==> config.mk <==
export PLATFORM = ihp-sg13g2
export DESIGN_NAME = i2c_target_rx
export DESIGN_NICKNAME = d
export VERILOG_FILES = /design/src/rtl/i2c_target_rx.sv
export SDC_FILE = /design/constraint.sdc
export NUM_CORES = 1
export LEC_CHECK = 0
export ABC_AREA = 1
export ABC_CLOCK_PERIOD_IN_PS = 900
export BUFFER_PORTS_ARGS = -buffer_cell sg13g2_buf_2
export CAP_MARGIN = 20
export CORE_UTILIZATION = 35
export DETAILED_ROUTE_END_ITERATION = 10
export GPL_TIMING_DRIVEN = 0
export PLACE_DENSITY = 0.63
export SETUP_SLACK_MARGIN = 0.3
export SLEW_MARGIN = 30
export SYNTH_ARGS = -nofsm -noshare
export SYNTH_HDL_FRONTEND = slang
export SYNTH_SLANG_ARGS = --single-unit
==> constraint.sdc <==
create_clock -name clk -period 0.9 [get_ports clk]
set_input_delay 0.045 -clock clk [delete_from_list [all_inputs] [get_ports clk]]
set_output_delay 0.045 -clock clk [all_outputs]
set_load 0.05 [all_outputs]
==> src/rtl/i2c_target_rx.sv <==
// Write-only I2C target receiver: oversamples SCL/SDA, matches a 7-bit address,
// ACKs by pulling SDA low and strobes out each received data byte.
module i2c_target_rx #(
    parameter logic [6:0] ADDR        = 7'h3C,
    parameter int         SYNC_STAGES = 2
) (
    input  logic       clk,
    input  logic       rst_n,
    input  logic       scl_in,
    input  logic       sda_in,
    output logic       sda_oe,
    output logic [7:0] rx_data,
    output logic       rx_valid,
    output logic       rx_first,
    output logic       busy,
    output logic       stop_pulse
);

    localparam logic [2:0] S_IDLE     = 3'd0;
    localparam logic [2:0] S_ADDR     = 3'd1;
    localparam logic [2:0] S_ADDR_ACK = 3'd2;
    localparam logic [2:0] S_DATA     = 3'd3;
    localparam logic [2:0] S_DATA_ACK = 3'd4;
    localparam logic [2:0] S_IGNORE   = 3'd5;

    // Synchronisers idle high so reset never looks like a START/STOP.
    logic [SYNC_STAGES-1:0] scl_sync_q;
    logic [SYNC_STAGES-1:0] sda_sync_q;
    logic                   scl_prev_q;
    logic                   sda_prev_q;

    logic scl_s;
    logic sda_s;
    logic scl_rise;
    logic scl_fall;
    logic sda_rise;
    logic sda_fall;
    logic start_det;
    logic stop_det;

    logic [2:0] state_q,      state_d;
    logic [7:0] shift_q,      shift_d;
    logic [3:0] bitcnt_q,     bitcnt_d;
    logic       first_q,      first_d;
    logic       sda_oe_q,     sda_oe_d;
    logic       busy_q,       busy_d;
    logic [7:0] rx_data_q,    rx_data_d;
    logic       rx_valid_q,   rx_valid_d;
    logic       rx_first_q,   rx_first_d;
    logic       stop_pulse_q, stop_pulse_d;

    logic [7:0] shift_in;
    logic [3:0] bitcnt_inc;

    always_ff @(posedge clk or negedge rst_n) begin
        if (!rst_n) begin
            scl_sync_q <= '1;
            sda_sync_q <= '1;
            scl_prev_q <= 1'b1;
            sda_prev_q <= 1'b1;
        end else begin
            scl_sync_q <= {scl_sync_q[SYNC_STAGES-2:0], scl_in};
            sda_sync_q <= {sda_sync_q[SYNC_STAGES-2:0], sda_in};
            scl_prev_q <= scl_s;
            sda_prev_q <= sda_s;
        end
    end

    assign scl_s     = scl_sync_q[SYNC_STAGES-1];
    assign sda_s     = sda_sync_q[SYNC_STAGES-1];
    assign scl_rise  = scl_s & ~scl_prev_q;
    assign scl_fall  = ~scl_s & scl_prev_q;
    assign sda_rise  = sda_s & ~sda_prev_q;
    assign sda_fall  = ~sda_s & sda_prev_q;
    assign start_det = sda_fall & scl_s;
    assign stop_det  = sda_rise & scl_s;

    assign shift_in   = {shift_q[6:0], sda_s};
    assign bitcnt_inc = bitcnt_q + 4'd1;

    always_comb begin
        state_d      = state_q;
        shift_d      = shift_q;
        bitcnt_d     = bitcnt_q;
        first_d      = first_q;
        sda_oe_d     = sda_oe_q;
        busy_d       = busy_q;
        rx_data_d    = rx_data_q;
        rx_valid_d   = 1'b0;
        rx_first_d   = 1'b0;
        stop_pulse_d = 1'b0;

        if (start_det) begin
            state_d  = S_ADDR;
            shift_d  = 8'h00;
            bitcnt_d = 4'd0;
            sda_oe_d = 1'b0;
            busy_d   = 1'b0;
        end else if (stop_det) begin
            state_d      = S_IDLE;
            bitcnt_d     = 4'd0;
            sda_oe_d     = 1'b0;
            busy_d       = 1'b0;
            stop_pulse_d = busy_q;
        end else begin
            case (state_q)
                S_IDLE: begin
                end
                S_ADDR: begin
                    if (scl_rise && bitcnt_q < 4'd8) begin
                        shift_d  = shift_in;
                        bitcnt_d = bitcnt_inc;
                        if (bitcnt_inc == 4'd8) begin
                            if (shift_in[7:1] == ADDR && !shift_in[0]) begin
                                state_d = S_ADDR_ACK;
                            end else begin
                                state_d = S_IGNORE;
                            end
                        end
                    end
                end
                // sda_oe itself tells which of the two ACK-window falls this is.
                S_ADDR_ACK, S_DATA_ACK: begin
                    if (scl_fall) begin
                        if (!sda_oe_q) begin
                            sda_oe_d = 1'b1;
                            busy_d   = 1'b1;
                        end else begin
                            sda_oe_d = 1'b0;
                            state_d  = S_DATA;
                            bitcnt_d = 4'd0;
                            if (state_q == S_ADDR_ACK) begin
                                first_d = 1'b1;
                            end
                        end
                    end
                end
                S_DATA: begin
                    if (scl_rise && bitcnt_q < 4'd8) begin
                        shift_d  = shift_in;
                        bitcnt_d = bitcnt_inc;
                        if (bitcnt_inc == 4'd8) begin
                            rx_data_d  = shift_in;
                            rx_valid_d = 1'b1;
                            rx_first_d = first_q;
                            first_d    = 1'b0;
                            state_d    = S_DATA_ACK;
                        end
                    end
                end
                S_IGNORE: begin
                    sda_oe_d = 1'b0;
                end
                default: begin
                    state_d  = S_IDLE;
                    sda_oe_d = 1'b0;
                    busy_d   = 1'b0;
                end
            endcase
        end
    end

    always_ff @(posedge clk or negedge rst_n) begin
        if (!rst_n) begin
            state_q      <= S_IDLE;
            shift_q      <= 8'h00;
            bitcnt_q     <= 4'd0;
            first_q      <= 1'b0;
            sda_oe_q     <= 1'b0;
            busy_q       <= 1'b0;
            rx_data_q    <= 8'h00;
            rx_valid_q   <= 1'b0;
            rx_first_q   <= 1'b0;
            stop_pulse_q <= 1'b0;
        end else begin
            state_q      <= state_d;
            shift_q      <= shift_d;
            bitcnt_q     <= bitcnt_d;
            first_q      <= first_d;
            sda_oe_q     <= sda_oe_d;
            busy_q       <= busy_d;
            rx_data_q    <= rx_data_d;
            rx_valid_q   <= rx_valid_d;
            rx_first_q   <= rx_first_d;
            stop_pulse_q <= stop_pulse_d;
        end
    end

    assign sda_oe     = sda_oe_q;
    assign rx_data    = rx_data_q;
    assign rx_valid   = rx_valid_q;
    assign rx_first   = rx_first_q;
    assign busy       = busy_q;
    assign stop_pulse = stop_pulse_q;

endmodule

==> impl_metrics.toml, run 1 <==
[final_layout]
nNetsFinal = 257
final_common_cell = "nand2_1"
syn2layout_area_growth_pct = 39.2
seqCellArea_mm2 = 0.00170
multi_input_area_mm2 = 0.00121
drive_gt1_frac = 0.434
antenna_cells = 0
n_fill_cell = 454
layout_common_cells = "nand2_1 (34), buf_1 (31), nand2_2 (25), nand3_1 (20), dfrbpq_2 (19)"
layoutNonFillerInstCount = 258

[sta]
hold_slack_ns = 0.191
tns_ns = -1.83
relSlewSlack = 0.926
fin_crit_sh = 1.13
setup_ws_ns = -0.120
finalMaxSlewViolations = 0
min_period_ns = 1.02
finalSetupViolations = 27
final_hold_viol_count = 0
skew_ns = 0.00577
worst_pin_slew_ns = 0.185
max_freq_mhz = 980
rsz0062_at_grt = "yes"
fanout_violations = 0

[synth]
yosys_most_used_dff = "dfrbpq_1"
ys_ff_latch = 34
synthesis.area_mm2 = 0.00295
netlist_instances = 178
yosysWarningCount = 1
ys_seq_area_frac = 0.565
synthesis.nets = 182
syn_area_per_cell_um2 = 16.6
synth_cell_types = 20

[pwr]
p_per_area_mw_per_mm2 = 1150
ir_drop_v = 0.0126
power_mw = 4.72
leakage_nw = 269

[global_routing]
grt_pass1_vias = 1407
overflow = 0
grtUsageTotal = 0.0482
antenna_found_initial = 0
grt_max_degree = 9
grt_pass1_wl_mm = 8.46

[route]
drt_wl_total_mm = 5.20
drc = 0
firstDrtPassIters = 4
routed_via_density = 5.28
drt_iter0_markers = 67
ant_nets = 0
vias = 1361
wl_per_cell_um = 20.2

[job]
drv_cap = 0

[critical_path]
crit_required_ns = 1.01
crit_path_max_fanout = 8
critPathArrivalTime_ns = 1.13
r2r_setup_slack_ns = -0.12
cp-start-kind = "flip-flop"
worstSetupEndpointType = "flip-flop"
path_class = "reg -> reg"

[min_path]
hold_class = "in -> async"

[clocking]
cts_buffers = 9
clockBufferDepth = 2
cts_root_buf = "buf_4"
cts_max_level = 3
cts.clk_slew.worst_paths_ns = 0.04
tritoncts = "done"
clkLatencyLatePin_ns = 0.22
clock_sinks = 34

[outcome]
outcome = "finished, violations left"
violations = "negative setup slack"

[floorplan]
die_area_mm2 = 0.0161
nWellTaps = 0
io_pins = 17
die_width_um = 127
initial_core_util = 0.372
die_y_um = 127
core_mm2 = 0.00793
row_count = 23

[placed_design]
gp_congestion = 0.454
dp_hpwl_mm = 3.25
port_buffers = 16
numPlacedInstances = 201
## synthesized netlist by cell type (3+ instances only)
| cell | number | area (µm²) |
|---|---|---|
| nand3_1 | 20 | 181 |
| inv_2 | 3 | 21.8 |
| nor2_2 | 3 | 32.7 |
| nand2_1 | 50 | 363 |
| a21oi_1 | 5 | 45.4 |
| inv_4 | 3 | 32.7 |
| nand2b_1 | 4 | 36.3 |
| nor2_1 | 15 | 109 |
| inv_1 | 10 | 54.4 |
| o21ai_1 | 7 | 63.5 |
| nand2_2 | 9 | 98.0 |
| dfrbpq_1 | 34 | 1670 |
| mux2_1 | 4 | 72.6 |
## cell type report
type | instances | area share
clock inverters | 6 | 0.00796
multi-input cells | 125 | 0.295
flip-flops and latches | 34 | 0.414
plain buffers | 3 | 0.0150
clock buffers | 10 | 0.0336
inverters | 16 | 0.0274
repair buffers | 64 | 0.206
## report_power, final
part           total [mW]  switching [mW]  internal [mW]
registers            2.55           0.149           2.40
logic                1.40           0.760          0.635
clock network       0.772           0.374          0.398
total                4.72            1.28           3.43
## flip-flops by register name (all words and copies together) (netlist names)
name	count
rx_first	1
stop_pulse	1
state_q	3
scl_sync_q	2
sda_oe	1
sda_sync_q	2
rx_valid	1
busy	1
first_q	1
scl_prev_q	1
sda_prev_q	1
rx_data	8
bitcnt_q	4
shift_q	7
## path summary, 6_finish.rpt
path / from / to / cells past startpoint
worst max-delay path: state_q[1] / bitcnt_q[1] / 9
max in group asynchronous: rst_n / rx_data[5] / 4
worst min-delay path: rst_n / sda_prev_q / 2
worst min register to register: sda_sync_q[0] / sda_sync_q[1] / 0
worst max register to register: state_q[1] / bitcnt_q[1] / 9
min in group clk: sda_sync_q[0] / sda_sync_q[1] / 0
## critical path, cell delays in order, from the launching register on
cell and delay, ns:
dfrbpq_2 0.22, buf_2 0.09, nand3_1 0.11, nand2_2 0.08, nand2_2 0.07, nand2_2 0.04
nand2_2 0.11, nand2_2 0.10, nand2_1 0.06, nand2_1 0.04
## stage by stage
| stage | util | area [µm²] | setup WS, ns |
|---|---|---|---|
| final | 0.518 | 4100 | -0.120 |
| after floorplan | - | 2990 | -0.00715 |
| after CTS | 0.480 | 3800 | -0.0952 |
| after detailed placement | 0.402 | 3190 | -0.334 |
| after global placement | 0.396 | 3140 | -0.146 |
| after global routing | 0.518 | 4100 | -0.197 |
## per-layer routing
metal	vias to the layer above	wire length, µm	track usage
Metal1	751	-	-
Metal2	586	2860	0.121
Metal3	24	2200	0.0752
Metal4	0	144	0.00208
Metal5	-	0	0
## timing repair
action,in CTS,in global routing
gates resized for setup,41,40
pin swaps,13,11
endpoints found under the hold margin,2,0
setup buffers,29,10
hold buffers,2,0
endpoints found under the setup margin,56,49
## cell families after synthesis
kind of cell | after synthesis | synth area share
AND/OR/NAND/NOR | 105 | 0.293
XOR/XNOR | 1 | 0.00492
flip-flops | 34 | 0.565
AO/OA/AOI/OAI | 13 | 0.0412
buffers and inverters | 19 | 0.0578
multiplexers | 6 | 0.0382
Power figures use the tool's default switching activity.
==> run 2: changes to the inputs <==
--- a/config.mk
+++ b/config.mk
@@ -6,13 +6,14 @@
 export NUM_CORES = 1
 export LEC_CHECK = 0
 export ABC_AREA = 1
-export ABC_CLOCK_PERIOD_IN_PS = 900
+export ABC_CLOCK_PERIOD_IN_PS = 1050
 export BUFFER_PORTS_ARGS = -buffer_cell sg13g2_buf_2
 export CAP_MARGIN = 20
 export CORE_UTILIZATION = 35
+export CTS_CLUSTER_SIZE = 4
 export DETAILED_ROUTE_END_ITERATION = 10
 export GPL_TIMING_DRIVEN = 0
-export PLACE_DENSITY = 0.63
+export PLACE_DENSITY = 0.61
 export SETUP_SLACK_MARGIN = 0.3
 export SLEW_MARGIN = 30
 export SYNTH_ARGS = -nofsm -noshare
==> constraint.sdc (replaced) <==
create_clock -name clk -period 1.05 [get_ports clk]
set_input_delay 0.1575 -clock clk [delete_from_list [all_inputs] [get_ports clk]]
set_output_delay 0.1575 -clock clk [all_outputs]
set_load 0.05 [all_outputs]
==> impl_metrics.toml, run 2 (same netlist as run 1, synthesis figures left out) <==
[outcome]
outcome = "finished clean"

[critical_path]
worstSetupEndpointType = "flip-flop"
path_class = "reg -> reg"
crit_path_max_fanout = 8
cp-start-kind = "flip-flop"
critPathArrivalTime_ns = 1.16
crit_required_ns = 1.16

[final_layout]
nNetsFinal = 263
seqCellArea_mm2 = 0.00169
multi_input_area_mm2 = 0.00119
final_util = 0.511
antenna_cells = 0
largest_reg_flops = 8
final_common_cell = "buf_1"
drive_gt1_frac = 0.364
syn2layout_area_growth_pct = 37.5
layout_common_cells = "buf_1 (40), nand2_1 (36), nand2_2 (23), dfrbpq_1 (23), nand3_1 (20)"
n_fill_cell = 460

[sta]
rsz0062_at_grt = "yes"
final_hold_viol_count = 0
min_period_ns = 1.05
skew_ns = 0.00804
fanout_violations = 0
finalMaxSlewViolations = 0
hold_slack_ns = 0.0275
max_freq_mhz = 956
worst_pin_slew_ns = 0.166
setup_ws_ns = 0.00368
relSlewSlack = 0.934
finalSetupViolations = 0
fin_crit_sh = 0.996

[min_path]
hold_class = "in -> reg"

[job]
drv_cap = 0

[clocking]
cts_root_buf = "buf_4"
cts_max_level = 3
clock_sinks = 34
tritoncts = "done"
cts_buffers = 9
clkLatencyLatePin_ns = 0.23
clockBufferDepth = 2
cts.clk_slew.worst_paths_ns = 0.05

[global_routing]
use_metal4 = 0.00267
grt_max_degree = 9
antenna_found_initial = 0
use_metal2 = 0.115
overflow = 0
use_metal3 = 0.0821
grt_pass1_wl_mm = 8.27
grt_pass1_vias = 1387
grt-busiest-layer = "Metal2"
grtUsageTotal = 0.0489

[floorplan]
row_count = 23
die_width_um = 127
core_mm2 = 0.00793
initial_core_util = 0.372
die_area_mm2 = 0.0161
die_y_um = 127
io_pins = 17
nWellTaps = 0

[placed_design]
gp_congestion = 0.455
port_buffers = 16
place_ws_ns = -0.206
dp_hpwl_mm = 3.34

[route]
ant_nets = 0
drt_wl_total_mm = 5.46
wl_metal3_mm = 2.39
routed_via_density = 5.25
wl_metal2_mm = 2.95
wl_per_cell_um = 20.7
vias = 1387
metal4WireLength_um = 120
drc = 0
firstDrtPassIters = 4
drt_iter0_markers = 88

[pwr]
p_per_area_mw_per_mm2 = 1010
ir_drop_v = 0.00880
leakage_nw = 271
-- run 2: cell types whose count changed in the layout (fill, tap and decap cells not counted), sizes merged --
cell,change
buf,+7
dlygate4sd3,-1
-- run 2: worst paths after layout --
kind                          startpoint            end  slack, ns  cells past startpoint
setup / recovery              state_q[0]    bitcnt_q[1]      0.004                      9
hold / removal                    sda_in  sda_sync_q[0]       0.03                      2
setup reg to reg              state_q[0]    bitcnt_q[1]      0.004                      9
hold reg to reg            sda_sync_q[0]  sda_sync_q[1]       0.20                      0
max in group asynchronous          rst_n     rx_data[4]       0.37                      4
min in group asynchronous          rst_n     sda_prev_q       0.28                      2
-- run 2: metal layers --
layer | vias up | share of wire
Metal5 | - | 0
Metal4 | 0 | 0.022
Metal3 | 24 | 0.44
Metal2 | 595 | 0.54
Metal1 | 768 | -
-- run 2: worst max-delay path: stages (launching register included) --
cell and delay, ns:
dfrbpq_2 0.23, nor2_1 0.08, nand2_1 0.08, nand2_2 0.08, nand2_2 0.07, nand2_2 0.05, nand2_2 0.12, nand2_2 0.11
nand2_1 0.07, nand2_1 0.04
-- run 2: through the flow --
| step | instances | TNS, ns | cell area (µm²) | total power, mW |
|---|---|---|---|---|
| after floorplan | 178 | 0 | 2990 | 2.85 |
| after global placement | 194 | 0 | 3140 | 3.04 |
| after detailed placement | 201 | -2.74 | 3190 | 3.05 |
| after CTS | 252 | 0 | 3740 | 3.91 |
| after global routing | 264 | -0.384 | 4060 | 4.32 |
| final | 264 | 0 | 4060 | 4.10 |
-- run 2: where the power goes --
part           switching, mW  internal (mW)  total, mW
clock network          0.338          0.342      0.680
logic                  0.678          0.549       1.23
registers              0.134           2.05       2.19
total                   1.15           2.95       4.10
-- run 2: cell type report --
class	count	area share
clock buffer	10	0.0340
inverter	16	0.0304
clock inverter	6	0.00805
timing repair buffer	70	0.204
multi-input combinational	125	0.293
sequential	34	0.416
buffer	3	0.0152
-- run 2: what timing repair did --
action / 4_1_cts / 5_1_grt
pin swaps: 12 / 13
setup buffers: 35 / 11
hold buffers: 0 / 1
endpoints found under the hold margin: 0 / 1
endpoints found under the setup margin: 43 / 40
resized for setup: 24 / 37
==> run 3: changes to the inputs <==
--- a/config.mk
+++ b/config.mk
@@ -5,10 +5,8 @@
 export SDC_FILE = /design/constraint.sdc
 export NUM_CORES = 1
 export LEC_CHECK = 0
-export ABC_AREA = 1
 export ABC_CLOCK_PERIOD_IN_PS = 1050
 export BUFFER_PORTS_ARGS = -buffer_cell sg13g2_buf_2
-export CAP_MARGIN = 20
 export CORE_UTILIZATION = 35
 export CTS_CLUSTER_SIZE = 4
 export DETAILED_ROUTE_END_ITERATION = 10
==> impl_metrics.toml, run 3 <==
[floorplan]
die_y_um = 126
initial_core_util = 0.366
die_width_um = 126
nWellTaps = 0
core_mm2 = 0.00785
row_count = 23
die_area_mm2 = 0.0158
io_pins = 17

[synth]
ys_ff_latch = 34
synthTopCellsByArea = "dfrbpq_1 (58%), mux2_1 (6.3%), a22oi_1 (2.6%), and2_1 (2.5%), nand2b_1 (2.5%)"
synth.most_common_cell = "dfrbpq_1"
netlist_instances = 150
synthTopCellsByCount = "dfrbpq_1 (34), inv_1 (12), mux2_1 (10), nor2_1 (10)"
synthesis.nets = 154
syn_area_per_cell_um2 = 19.1
synth_cell_types = 31
synthesis.area_mm2 = 0.00287
synth_top_area_share = 0.580
yosys_most_used_dff = "dfrbpq_1"
ys_seq_area_frac = 0.580
yosysWarningCount = 1
synth_largest_area_cell = "dfrbpq_1"

[route]
wl_metal2_mm = 3.08
wl_per_cell_um = 24.0
drt_wl_total_mm = 5.44
ant_nets = 0
vias = 1337
wl_metal3_mm = 2.09
metal4WireLength_um = 270
drc = 0
drt_iter0_markers = 87
firstDrtPassIters = 4
routed_via_density = 5.92

[sta]
skew_ns = 0.00694
min_period_ns = 1.28
fanout_violations = 0
finalSetupViolations = 23
fin_crit_sh = 1.22
final_hold_viol_count = 0
worst_pin_slew_ns = 0.234
relSlewSlack = 0.907
rsz0062_at_grt = "yes"
finalMaxSlewViolations = 0
hold_slack_ns = 0.0369
max_freq_mhz = 783
setup_ws_ns = -0.228

[clocking]
cts_max_level = 3
cts_buffers = 9
clockBufferDepth = 2
clkLatencyLatePin_ns = 0.23
tritoncts = "done"
cts.clk_slew.worst_paths_ns = 0.04
clock_sinks = 34
cts_root_buf = "buf_4"
ctsHoldBuffers = 0

[min_path]
hold_class = "in -> reg"

[final_layout]
nNetsFinal = 225
final_util = 0.520
largest_reg_flops = 8
layout_common_cells = "buf_1 (30), dfrbpq_1 (28), inv_1 (18), buf_8 (17), buf_4 (14)"
antenna_cells = 0
syn2layout_area_growth_pct = 42.2
final_common_cell = "buf_1"
drive_gt1_frac = 0.341

[global_routing]
grt_max_degree = 9
grtUsageTotal = 0.0485
antenna_found_initial = 0
grt_pass1_vias = 1314
grt_pass1_wl_mm = 8.26
overflow = 0

[critical_path]
path_class = "reg -> reg"
cp-start-kind = "flip-flop"
crit_path_max_fanout = 8
crit_required_ns = 1.16
r2r_setup_slack_ns = -0.23
worstSetupEndpointType = "flip-flop"
critPathArrivalTime_ns = 1.38

[placed_design]
gp_congestion = 0.471
port_buffers = 16
dp_hpwl_mm = 3.33

[pwr]
ir_drop_v = 0.00400
p_per_area_mw_per_mm2 = 645
leakage_nw = 273

[outcome]
violations = "negative setup slack"
outcome = "finished, violations left"

[job]
drv_cap = 0
run 3: power breakdown:
| group | total, mW | internal [mW] | switching (mW) |
|---|---|---|---|
| Sequential | 1.80 | 1.78 | 0.0174 |
| Combinational | 0.162 | 0.0822 | 0.0797 |
| Clock | 0.668 | 0.342 | 0.327 |
| Total | 2.63 | 2.21 | 0.424 |
run 3: critical path: stages (launching register included):
cell and delay (ns):
dfrbpq_1 0.18, nand2b_2 0.13, nor3_2 0.11, and2_1 0.12, buf_8 0.08, buf_16 0.06
and4_1 0.17, buf_8 0.09, buf_16 0.07, mux2_1 0.15
run 3: cell type report:
cell class / count / area [µm²]
fillers: 411 / 3760
flip-flops and latches: 34 / 1680
multi-input cells: 98 / 1170
repair buffers: 60 / 838
plain buffers: 6 / 163
clock buffers: 10 / 138
inverters: 12 / 65.3
clock inverters: 6 / 32.7
run 3: logic make-up after synthesis:
| kind of cell | after synthesis | synth area share |
|---|---|---|
| muxes | 10 | 0.0632 |
| and+or+nand+nor | 64 | 0.216 |
| xor gates and xnor gates | 1 | 0.00506 |
| buffers and inverters | 18 | 0.0525 |
| DFF | 34 | 0.580 |
| AOI/OAI and AO/OA | 23 | 0.0834 |
run 3: worst paths after layout:
path                               startpoint            end  depth (start not counted)
worst max-delay path              bitcnt_q[3]     rx_data[4]                          9
worst min-delay path                   scl_in  scl_sync_q[0]                          2
worst max register to register    bitcnt_q[3]     rx_data[4]                          9
worst min register to register  sda_sync_q[0]  sda_sync_q[1]                          0
max in group asynchronous               rst_n  sda_sync_q[0]                          3
min in group asynchronous               rst_n     shift_q[4]                          2
run 3: what timing repair did:
action                                  CTS  global route
endpoints found under the setup margin   30            37
resized for setup                        31            39
setup buffers                            19            15
pin swaps                                 4            16
endpoints found under the hold margin     0             0
run 3: stage by stage:
step / TNS [ns] / cell area (µm²) / total power, mW / worst slack, ns / std cells
6_report: -3.41 / 4080 / 2.63 / -0.228 / 226
5_1_grt: -4.69 / 4080 / 2.72 / -0.284 / 226
4_1_cts: -3.24 / 3690 / 2.63 / -0.245 / 211
3_5_place_dp: -7.28 / 3160 / 1.93 / -0.648 / 176
3_3_place_gp: -1.77 / 3090 / 1.92 / -0.162 / 166
2_1_floorplan: -0.561 / 2940 / 1.89 / -0.0701 / 150
run 3: per-layer routing:
metal   vias to the layer above  GRT usage  share of wire
Metal5                        -          0              0
Metal4                        0    0.00362          0.050
Metal3                       42     0.0687           0.38
Metal2                      605      0.130           0.57
Metal1                      690          -              -
